$ cat config.mk
export PLATFORM = asap7
export DESIGN_NAME = uart_tx_arbiter
export DESIGN_NICKNAME = d
export VERILOG_FILES = /design/src/rtl/uart_tx_arbiter_pkg.sv /design/src/rtl/tx_hold_slot.sv /design/src/rtl/uart_tx_arbiter.sv
export SDC_FILE = /design/constraint.sdc
export NUM_CORES = 1
export LEC_CHECK = 0
export ABC_AREA = 1
export ABC_CLOCK_PERIOD_IN_PS = 350
export BUFFER_PORTS_ARGS = -buffer_cell BUFx2_ASAP7_75t_R
export CAP_MARGIN = 0
export CORE_UTILIZATION = 45
export CORNER = BC
export DETAILED_ROUTE_END_ITERATION = 10
export GPL_ROUTABILITY_DRIVEN = 1
export HOLD_SLACK_MARGIN = 6.0
export PLACE_DENSITY = 0.63
export SYNTH_ARGS = -nofsm -noshare
export SYNTH_HDL_FRONTEND = slang
export SYNTH_SLANG_ARGS = --single-unit
$ cat constraint.sdc
# times in ps, capacitances in fF
create_clock -name Clock -period 350 [get_ports Clock]
set_clock_uncertainty 20 [all_clocks]
set_input_delay 17.5 -clock Clock [delete_from_list [all_inputs] [get_ports Clock]]
set_output_delay 17.5 -clock Clock [all_outputs]
set_load 10 [all_outputs]
$ cat src/rtl/uart_tx_arbiter_pkg.sv
// Shared types and defaults for the two-requester UART transmit arbiter.
package uart_tx_arbiter_pkg;

    localparam int unsigned DATA_W              = 8;
    localparam int unsigned NUM_REQ             = 2;
    localparam int unsigned DEFAULT_TIMEOUT_CYC = 100000;
    localparam int unsigned DEFAULT_TW          = 17;

    typedef logic [DATA_W-1:0] byte_t;

    typedef enum logic [1:0] {
        ST_IDLE  = 2'd0,
        ST_ISSUE = 2'd1,
        ST_BUSY  = 2'd2
    } state_t;

endpackage

$ cat src/rtl/tx_hold_slot.sv
// One requester's holding register: a byte, its pending bit and a sticky overrun flag.
module tx_hold_slot
    import uart_tx_arbiter_pkg::*;
(
    input  logic  clk,
    input  logic  rst_n,
    input  logic  send,
    input  byte_t send_data,
    input  logic  clear,
    output byte_t data,
    output logic  pending,
    output logic  overrun
);

    // A send landing on the clearing edge still sees pending=1, so it is dropped.
    always_ff @(posedge clk or negedge rst_n) begin
        if (!rst_n) begin
            data    <= '0;
            pending <= 1'b0;
            overrun <= 1'b0;
        end else begin
            if (send && pending) begin
                overrun <= 1'b1;
            end
            if (clear) begin
                pending <= 1'b0;
            end else if (send && !pending) begin
                pending <= 1'b1;
                data    <= send_data;
            end
        end
    end

endmodule

$ cat src/rtl/uart_tx_arbiter.sv
// Round-robin arbiter feeding bytes from two holding slots into a single UART writer.
module uart_tx_arbiter
    import uart_tx_arbiter_pkg::*;
#(
    parameter int unsigned TIMEOUT_CYC = DEFAULT_TIMEOUT_CYC,
    parameter int unsigned TW          = DEFAULT_TW
) (
    input  logic              Clock,
    input  logic              Reset,
    input  logic [1:0]        r_send,
    input  logic [DATA_W-1:0] r_data0,
    input  logic [DATA_W-1:0] r_data1,
    output logic [1:0]        r_ready,
    output logic [1:0]        r_finish,
    output logic [1:0]        r_overrun,
    input  logic              u_ready,
    output logic              u_send,
    output logic [DATA_W-1:0] u_data,
    input  logic              u_finish,
    output logic              timeout_err
);

    logic [1:0]    pending;
    logic [1:0]    slot_clear;
    byte_t         slot_data0;
    byte_t         slot_data1;

    state_t        state_q, state_d;
    logic          grant_q, grant_d;
    logic          last_q, last_d;
    logic [TW-1:0] cnt_q, cnt_d, cnt_inc;
    logic          u_send_d;
    byte_t         u_data_d;
    logic [1:0]    r_finish_d;
    logic          timeout_err_d;

    tx_hold_slot u_slot0 (
        .clk       (Clock),
        .rst_n     (Reset),
        .send      (r_send[0]),
        .send_data (r_data0),
        .clear     (slot_clear[0]),
        .data      (slot_data0),
        .pending   (pending[0]),
        .overrun   (r_overrun[0])
    );

    tx_hold_slot u_slot1 (
        .clk       (Clock),
        .rst_n     (Reset),
        .send      (r_send[1]),
        .send_data (r_data1),
        .clear     (slot_clear[1]),
        .data      (slot_data1),
        .pending   (pending[1]),
        .overrun   (r_overrun[1])
    );

    assign r_ready = ~pending;
    assign cnt_inc = cnt_q + TW'(1);

    always_ff @(posedge Clock or negedge Reset) begin
        if (!Reset) begin
            state_q     <= ST_IDLE;
            grant_q     <= 1'b0;
            last_q      <= 1'b1;
            cnt_q       <= '0;
            u_send      <= 1'b0;
            u_data      <= '0;
            r_finish    <= '0;
            timeout_err <= 1'b0;
        end else begin
            state_q     <= state_d;
            grant_q     <= grant_d;
            last_q      <= last_d;
            cnt_q       <= cnt_d;
            u_send      <= u_send_d;
            u_data      <= u_data_d;
            r_finish    <= r_finish_d;
            timeout_err <= timeout_err_d;
        end
    end

    // Next-state and registered-output logic; a transfer ends on finish or timeout.
    always_comb begin
        state_d       = state_q;
        grant_d       = grant_q;
        last_d        = last_q;
        cnt_d         = cnt_q;
        u_send_d      = 1'b0;
        u_data_d      = u_data;
        r_finish_d    = '0;
        timeout_err_d = timeout_err;
        slot_clear    = '0;

        case (state_q)
            ST_IDLE: begin
                if (u_ready && (pending != 2'b00)) begin
                    if (pending == 2'b11) begin
                        grant_d = ~last_q;
                    end else begin
                        grant_d = pending[1];
                    end
                    u_data_d = grant_d ? slot_data1 : slot_data0;
                    u_send_d = 1'b1;
                    state_d  = ST_ISSUE;
                end
            end
            ST_ISSUE: begin
                cnt_d   = '0;
                state_d = ST_BUSY;
            end
            ST_BUSY: begin
                if (u_finish) begin
                    r_finish_d[grant_q] = 1'b1;
                    slot_clear[grant_q] = 1'b1;
                    last_d              = grant_q;
                    state_d             = ST_IDLE;
                end else if (cnt_inc == TW'(TIMEOUT_CYC)) begin
                    timeout_err_d       = 1'b1;
                    slot_clear[grant_q] = 1'b1;
                    last_d              = grant_q;
                    cnt_d               = cnt_inc;
                    state_d             = ST_IDLE;
                end else begin
                    cnt_d = cnt_inc;
                end
            end
            default: begin
                state_d = ST_IDLE;
            end
        endcase
    end

endmodule

==> results.ini, run 1 <==
[timing]
setup_ws_ps = 12.3
timing.final.hold_violations = 0
worst_pin_slew_ps = 196
max_freq_mhz = 2960
tns_ps = 0
fin_crit_sh_pct = 96.5
rsz0062_at_grt = no
max_slew_margin_pct = 38.9
fin_crit_ps = 338
setup_viol = 0
slew_viol_final = 0

[clock_network]
postCtsSetupRepairBufs = 0
cts_tree = done
insertion_delay_ps = 45
clockRootBuffer = BUFx2
clk_path_buf_depth = 2
path_clk_slew_ps = 37
cts_made_buffers = 5
cts_max_level = 2
clock_sinks = 53
cts_resized = 0

[placed_design]
placed_area_um2 = 52.4
post-dp-hpwl_um = 627
portBuffers = 37
place_ws_ps = 43.2
placedCellCount = 494
gp_congestion = 0.543

[power_and_ir_drop]
power.switching_w = 0.000415
combPwrFrac_pct = 50.9
seq_power_share_pct = 35.7
sw_frac_of_total_pct = 44.7
cellLeakagePower_nw = 27.9
p_per_area_nw_per_um2 = 15600
intPower_w = 0.000514
peakVddDrop_mv = 8.12
pwr-share-clk_pct = 13.4

[die]
ioPinCount = 38
row_count = 37
die_area_um2 = 146
start_util_pct = 45.7
core_area_um2 = 100
fp.dieW_um = 12.1
die_h_um = 12.1

[worst_setup_path]
crit_type = flop to flop
critPathRequiredTime_ps = 362
slowest_stage = DFFASRHQNx1
critPathMaxStageDelay_ps = 69
crit_path_frequent_cell = NAND3x1
worst_setup_path_end_kind = flop
crit_chain = NOR2x2, NAND3x1, OAI21x1, NAND3x1, NOR2x1, NAND3x1, AOI21x1, AOI21x1, NAND2x1, BUFx2, NAND2x1, BUFx2
crit_arrival_ps = 350
crit_path_start_kind = flop
crit_fanout = 8

[logic_synthesis]
synth_comb_area_leader = simple AND/OR/NAND/NOR gates
ys.flop_type = DFFASRHQNx1
synthXorXnorAreaFrac_pct = 1.46
async_flop_share_pct = 100
yosysUniqueCellTypes = 30
syn-instance-count = 339
yosys.area_share.simple_pct = 27.0
synthAdderAreaFrac_pct = 0
avgSynthCellArea_um2 = 0.135
synth-seq-area-share_pct = 43.8
ys_seq_elements = 53
yosysWarnings = 1
synth.cell_area_um2 = 45.9
synth_compound_area_share_pct = 19.7

[min_path]
hp-class = primary input to flop

[final_layout]
diodes = 0
layout-drive-gt1-share_pct = 31.3
mostFrequentLayoutCell = BUFx2
final_cells = 588
mostFrequentLayoutCells = BUFx2 (128), NAND2x1 (65), INVx1 (63)
final_area_um2 = 59.7
final_util_pct = 59.5
final_nets = 535
area_delta_synth_final_pct = 30.0

[route]
first_iter_violations = 62
drtAntennaViolNets = 0
m3RoutedLength_um = 437
drc = 0
finalWirelength_um = 890
route.vias.total = 3408
wl_per_cell_um = 1.51
firstDrtPassIters = 3
wl_m2_um = 357
vias_per_cell = 5.80
dr_wl_m4_um = 72

[run_status]
outcome = completed

[global_routing]
grt_usage_pct = 7.71
grt_max_degree = 53
first_global_vias = 3233
gr-total-overflow = 0
grt_pass1_wl_mm = 1.49

[run]
max-cap-violations = 0

worst max-delay path, delay by kind of cell (launching register included):
kind            cells  cell delay, ps
flops               1              69
simple gates        7             125
buf+inv             2              30
compound gates      3              74
worst paths after layout:
path / from / cells after the start / end / slack [ps]
min in group asynchronous: Reset / 7 / last_q$_DFFE_PN1P_ / 11
setup reg to reg: cnt_q[4]$_DFFE_PN0P_ / 12 / u_slot0.data[7]$_DFFE_PN0P_ / 12
hold reg to reg: u_slot0.overrun$_DFFE_PN0P_ / 1 / u_slot0.overrun$_DFFE_PN0P_ / 18
hold / removal: r_data1[7] / 7 / u_slot1.data[7]$_DFFE_PN0P_ / 10
max in group asynchronous: Reset / 7 / u_slot1.pending$_DFFE_PN0P_ / 212
setup / recovery: cnt_q[4]$_DFFE_PN0P_ / 12 / u_slot0.data[7]$_DFFE_PN0P_ / 12
registers in the layout, summed over array words and instances (netlist names), 2 cells and up:
| signal | count |
|---|---|
| cnt_q | 17 |
| r_finish | 2 |
| state_q | 2 |
| u_data | 8 |
| u_slot0.data | 8 |
| u_slot1.data | 8 |
synthesized netlist by cell type, drive strengths merged (4+ instances only):
cell type / instances / share of area, %
OAI21: 24 / 6.1
AOI21: 12 / 3.0
BUF: 9 / 1.6
OAI22: 4 / 1.3
NAND3: 10 / 3.8
AO22: 4 / 1.1
INV: 66 / 6.4
AO32: 5 / 1.3
DFFASRHQN: 53 / 44
NOR2: 34 / 7.1
NAND2: 69 / 14
OA21: 11 / 2.4
AO21: 21 / 4.0
power by group through the flow:
stage / Combinational [W] / Sequential (W) / Clock (W)
floorplan: 0.000345 / 0.000341 / 0
global placement: 0.000412 / 0.000337 / 0
detailed placement: 0.000414 / 0.000339 / 0
CTS: 0.000473 / 0.000332 / 0.000126
global route: 0.000496 / 0.000336 / 0.000131
finish: 0.000474 / 0.000332 / 0.000124
routing by layer:
| layer | share of wire (%) | GRT usage [%] |
|---|---|---|
| M7 | 0 | 0 |
| M4 | 8.1 | 2.16 |
| M2 | 40 | 18.4 |
| M3 | 49 | 15.5 |
| M5 | 2.5 | 1.68 |
| M6 | 0 | 0 |
layout make-up:
class                   count  area, µm²
clock buffers               6      0.598
clock inverters             2      0.394
fillers                   535       40.7
inverters                  66       2.93
multi-input cells         210       22.1
flip-flops and latches     53       20.1
well taps                  74       2.16
tie cells                  53       2.32
repair buffers            124       9.05
kinds of logic after synthesis:
kind of cell,Yosys count
AO/OA/AOI/OAI,82
flip-flops,53
other,1
XOR/XNOR,4
AND/OR/NAND/NOR,124
buffers and inverters,75
stage by stage:
stage	hold WS (ps)	total power, W
6_report	9.66	0.000930
5_1_grt	8.86	0.000964
4_1_cts	8.08	0.000932
3_5_place_dp	13.7	0.000753
3_3_place_gp	13.3	0.000749
2_1_floorplan	-28.3	0.000686
what timing repair did:
item                                    in CTS  in global routing
hold endpoints to repair                    77                  0
endpoints found under the setup margin       0                  0
hold buffers                                86                  0
(Power assumes the default switching activity.)
==> run 2, diff against run 1 <==
CELL_PAD_IN_SITES_DETAIL_PLACEMENT = 1   (was unset)
CELL_PAD_IN_SITES_GLOBAL_PLACEMENT = 1   (was unset)
PLACE_DENSITY = 0.75   (was 0.63)
==> run 2 against run 1 <==
Sequential cell count is the same; largest power group unchanged; first-iteration DRC count up 61%; global-route usage up 2.0 points; highest routed layer unchanged; critical endpoint is now u_slot1.data[2]$_DFFE_PN0P_.
==> results.ini, run 2 (synthesized netlist as in run 1, its figures left out) <==
[timing]
whs_ps = 9.32
slew_viol_final = 0
rsz0062_at_grt = no
fin_crit_ps = 335
max_slew_margin_pct = 70.9
setup_viol = 0
worst_pin_slew_ps = 93.2
tns_ps = 0
max_freq_mhz = 2980
timing.final.hold_violations = 0
fin_crit_sh_pct = 95.8

[final_layout]
mostFrequentLayoutCells = BUFx2 (126), NAND2x1 (65), INVx1 (63)
diodes = 0
largest_reg_flops = 17
regArea_um2 = 20.1
multiInputGateArea_um2 = 22.1
final_nets = 537
top_register = cnt_q
mostFrequentLayoutCell = BUFx2
nFillCells = 792
layout-drive-gt1-share_pct = 31.6
area_delta_synth_final_pct = 30.4

[power_and_ir_drop]
p_per_area_nw_per_um2 = 15800
cellLeakagePower_nw = 28.3
peakVddDrop_mv = 8.19

[placed_design]
portBuffers = 37
post-dp-hpwl_um = 717
gp_congestion = 0.539

[die]
die_area_um2 = 146
core_area_um2 = 100
row_count = 37
die_h_um = 12.1
start_util_pct = 45.7
ioPinCount = 38
fp.dieW_um = 12.1

[clock_network]
clock_sinks = 53
cts_tree = done
cts_max_level = 2
clk_path_buf_depth = 2
cts_made_buffers = 5
insertion_delay_ps = 46
clockRootBuffer = BUFx2
cts_resized = 0
path_clk_slew_ps = 40

[worst_setup_path]
crit_arrival_ps = 350
crit_fanout = 8
crit_path_start_kind = flop
crit_chain = NOR2x2, NAND3x1, NOR2x1, OAI22x1, NOR2x1, NAND3x1, AOI21x1, AOI21x1, NAND2x1, BUFx2, NAND2x1, BUFx2
worst_setup_path_end_kind = flop
critPathRequiredTime_ps = 364
crit_type = flop to flop
critPathMaxStageDelay_ps = 66
slowest_stage = DFFASRHQNx1

[min_path]
hp-class = primary input to flop

[route]
wl_per_cell_um = 1.90
firstDrtPassIters = 4
drc = 0
finalWirelength_mm = 1.12
first_iter_violations = 100
vias_per_cell = 6.09
drtAntennaViolNets = 0
route.vias.total = 3591

[global_routing]
grt.m3_usage_pct = 21.2
first_global_vias = 3499
grtUsagem4_pct = 2.24
grt.busiest_layer = M2
grt_pass1_wl_mm = 1.82
grt_max_degree = 33
gr-total-overflow = 0
grt_usage_pct = 9.73
use_m2_pct = 22.1

[run]
max-cap-violations = 0

[run_status]
outcome = completed

==> run 2: per-layer routing <==
layer	share of wire, %	up-vias	wire, µm
M2	36	2001	401
M5	1.5	0	17
M4	9.6	23	107
M3	53	205	592
M1	-	1362	-
M6	0	0	0
M7	0	-	0
==> run 2: path summary, 6_finish.rpt <==
path	end	cells after the start	slack [ps]	from
max	u_slot1.data[2]$_DFFE_PN0P_	12	15	cnt_q[5]$_DFFE_PN0P_
max in group asynchronous	last_q$_DFFE_PN1P_	6	253	Reset
min reg2reg	u_slot0.overrun$_DFFE_PN0P_	1	19	u_slot0.overrun$_DFFE_PN0P_
max reg2reg	u_slot1.data[2]$_DFFE_PN0P_	12	15	cnt_q[5]$_DFFE_PN0P_
min in group asynchronous	u_send$_DFF_PN0_	6	13	Reset
min	u_slot1.data[0]$_DFFE_PN0P_	7	9	r_data1[0]
==> run 2: report_power, final <==
part           switching [W]  internal (W)  leakage, nW  total, W
clock              0.0000834     0.0000445        0.589  0.000128
sequential         0.0000418      0.000292         5.88  0.000334
combinational       0.000305      0.000177         21.8  0.000483
==> run 2: area by class of cell <==
| type | count | area share (%) |
|---|---|---|
| multi-input combinational | 210 | 36.9 |
| sequential | 53 | 33.6 |
| timing repair buffer | 126 | 15.5 |
| inverter | 66 | 4.90 |
| tie | 53 | 3.87 |
| tap | 74 | 3.60 |
| clock buffer | 6 | 0.999 |
| clock inverter | 2 | 0.658 |
==> run 2: worst max-delay path: cells and delay by family (launching register included) <==
kind / cells / cell delay, ps
flops: 1 / 66
simple gates: 7 / 130
buf+inv: 2 / 32
compound gates: 3 / 69
==> run 2: repair_timing <==
item,4_1_cts,5_1_grt
endpoints found under the hold margin,77,0
hold buffers,84,0
setup buffers,0,3
setup endpoints to repair,0,8
==> run 2: through the flow <==
stage          setup slack (ps)  cell area [µm²]  power [W]  std cells  utilization, %
2_1_floorplan              62.6             48.2   0.000686        391               -
3_3_place_gp               39.1             52.5   0.000750        495            52.3
3_5_place_dp               36.4             52.5   0.000756        495            52.3
4_1_cts                    15.3             59.6   0.000936        587            59.4
5_1_grt                    3.60             59.9   0.000978        590            59.7
6_report                   14.6             59.9   0.000945        590            59.7
==> run 3, diff against run 2 <==
CORE_UTILIZATION = 46   (was 45)
PLACE_DENSITY = 0.77   (was 0.75)
==> run 3 against run 2 <==
Largest cell class unchanged; maximum frequency fell by 0.14%; wire length decreased by 3.7%; critical path depth unchanged; via count down 1.4%; sequential cell count unchanged; combinational power barely moved; sequential power hardly changed; highest routed layer unchanged; cell area shrank 0.44%; first-iteration DRC count decreased by 57%; count of clock-buffer cells in the layout did not move; die area is 1.8% lower; total power is 0.27% lower.
==> results.ini, run 3 (synthesized netlist as in run 1, its figures left out) <==
[worst_setup_path]
crit_chain = NOR2x2, NAND3x1, NOR2x1, OAI22x1, NOR2x1, NAND3x1, AOI21x1, AOI21x1, NAND2x1, BUFx2, NAND2x1, BUFx2
rr_worst_depth = 12
critPathRequiredTime_ps = 363
worst_setup_path_end_kind = flop
crit_path_start_kind = flop
critPathMaxStageDelay_ps = 68
crit_fanout = 8
slowest_stage = DFFASRHQNx1
r2r-end = u_slot1.data[0]$_DFFE_PN0P_
crit_type = flop to flop
crit_arrival_ps = 349
r2r-start = cnt_q[4]$_DFFE_PN0P_
rrSetupSlack_ps = 14

[power_and_ir_drop]
p_total_w = 0.000943
peakVddDrop_mv = 6.82
p_per_area_nw_per_um2 = 15800
cellLeakagePower_nw = 27.9

[timing]
worst_pin_slew_ps = 191
slew_viol_final = 0
timing.final.hold_violations = 0
tns_ps = 0
fin_crit_ps = 336
setup_viol = 0
fin_crit_sh_pct = 96.0
max_freq_mhz = 2980
rsz0062_at_grt = no
max_slew_margin_pct = 40.3

[global_routing]
grt_max_degree = 53
first_global_vias = 3562
grt_usage_pct = 9.30
grt_pass1_wl_mm = 1.76
gr-total-overflow = 0

[min_path]
holdPathEnd = u_slot1.data[2]$_DFFE_PN0P_
hold_start = r_data1[2]
hp-class = primary input to flop
hold_path_depth = 7

[run]
max-cap-violations = 0

[clock_network]
clk_path_buf_depth = 2
cts_made_buffers = 5
clock_sinks = 53
insertion_delay_ps = 45
postCtsSetupRepairBufs = 0
cts_tree = done
path_clk_slew_ps = 39
cts_max_level = 2
clockRootBuffer = BUFx2

[route]
drtAntennaViolNets = 0
route.vias.total = 3542
m3RoutedLength_um = 551
dr_wl_m4_um = 90
vias_per_cell = 6.04
wl_per_cell_um = 1.84
dr.max_layer_used = M5
finalWirelength_mm = 1.08
wl_m2_um = 415
firstDrtPassIters = 3
first_iter_violations = 43
drc = 0

[final_layout]
top_register = cnt_q
final_area_um2 = 59.6
mostFrequentLayoutCell = BUFx2
diodes = 0
mostFrequentLayoutCells = BUFx2 (128), NAND2x1 (65), INVx1 (63)
area_delta_synth_final_pct = 29.9
largest_reg_flops = 17
layout-drive-gt1-share_pct = 31.3
final_nets = 535

[placed_design]
placed_area_um2 = 52.3
gp_congestion = 0.552
portBuffers = 37
post-dp-hpwl_um = 686

[die]
die_area_um2 = 144
start_util_pct = 47.5
die_h_um = 12.0
core_area_um2 = 96.6
fp.dieW_um = 12.0
ioPinCount = 38
row_count = 36

[run_status]
outcome = completed

-- run 3: changes by cell type in the layout (fill, tap and decap cells not counted) --
cell	delta
BUFx3	-4
BUFx2	+2
-- run 3: worst max path at each step --
stage / end / start / slack (ps) / depth (start not counted)
final: u_slot1.data[0]$_DFFE_PN0P_ / cnt_q[4]$_DFFE_PN0P_ / 14 / 12
after global routing: u_slot1.data[0]$_DFFE_PN0P_ / cnt_q[4]$_DFFE_PN0P_ / 3 / 12
after CTS: u_slot1.data[1]$_DFFE_PN0P_ / cnt_q[4]$_DFFE_PN0P_ / 19 / 12
after detailed placement: u_slot1.pending$_DFFE_PN0P_ / cnt_q[4]$_DFFE_PN0P_ / 39 / 11
after global placement: u_slot1.pending$_DFFE_PN0P_ / cnt_q[4]$_DFFE_PN0P_ / 41 / 11
after floorplan: u_slot1.pending$_DFFE_PN0P_ / cnt_q[4]$_DFFE_PN0P_ / 63 / 11
-- run 3: layer usage --
layer  global-route usage [%]  up-vias
M1                          -     1358
M2                       21.9     1986
M3                       19.5      172
M4                       2.12       26
M5                       1.60        0
M6                          0        0
M7                          0        -
-- run 3: timing repair --
action	in CTS	in global routing
hold buffers	86	0
setup endpoints to repair	0	0
endpoints found under the hold margin	77	0
resized for setup	0	0
-- run 3: per-stage QoR --
stage	instances	setup slack (ps)	hold WS (ps)	utilization (%)
after floorplan	391	62.6	-28.3	-
after global placement	492	40.5	13.3	54.2
after detailed placement	492	38.8	13.6	54.2
after CTS	586	19.0	8.67	61.7
after global routing	586	2.81	8.85	61.7
final	586	14.2	10.7	61.7
-- run 3: cell type report --
type	instances	area (µm²)
timing repair buffer	124	9.05
tap	72	2.10
sequential	53	20.1
tie	53	2.32
clock buffer	6	0.598
inverter	66	2.93
clock inverter	2	0.394
multi-input combinational	210	22.1
fill	763	37.0
-- run 3: critical path, delay by kind of cell, from the launching register on --
kind	cells	cell delay, ps
compound gates	3	68
buf+inv	2	32
flops	1	68
simple gates	7	131
-- run 3: where the power goes --
group	switching, W	internal, W	leakage [nW]
Sequential	0.0000408	0.000293	5.88
Combinational	0.000306	0.000177	21.4
Clock	0.0000814	0.0000444	0.589
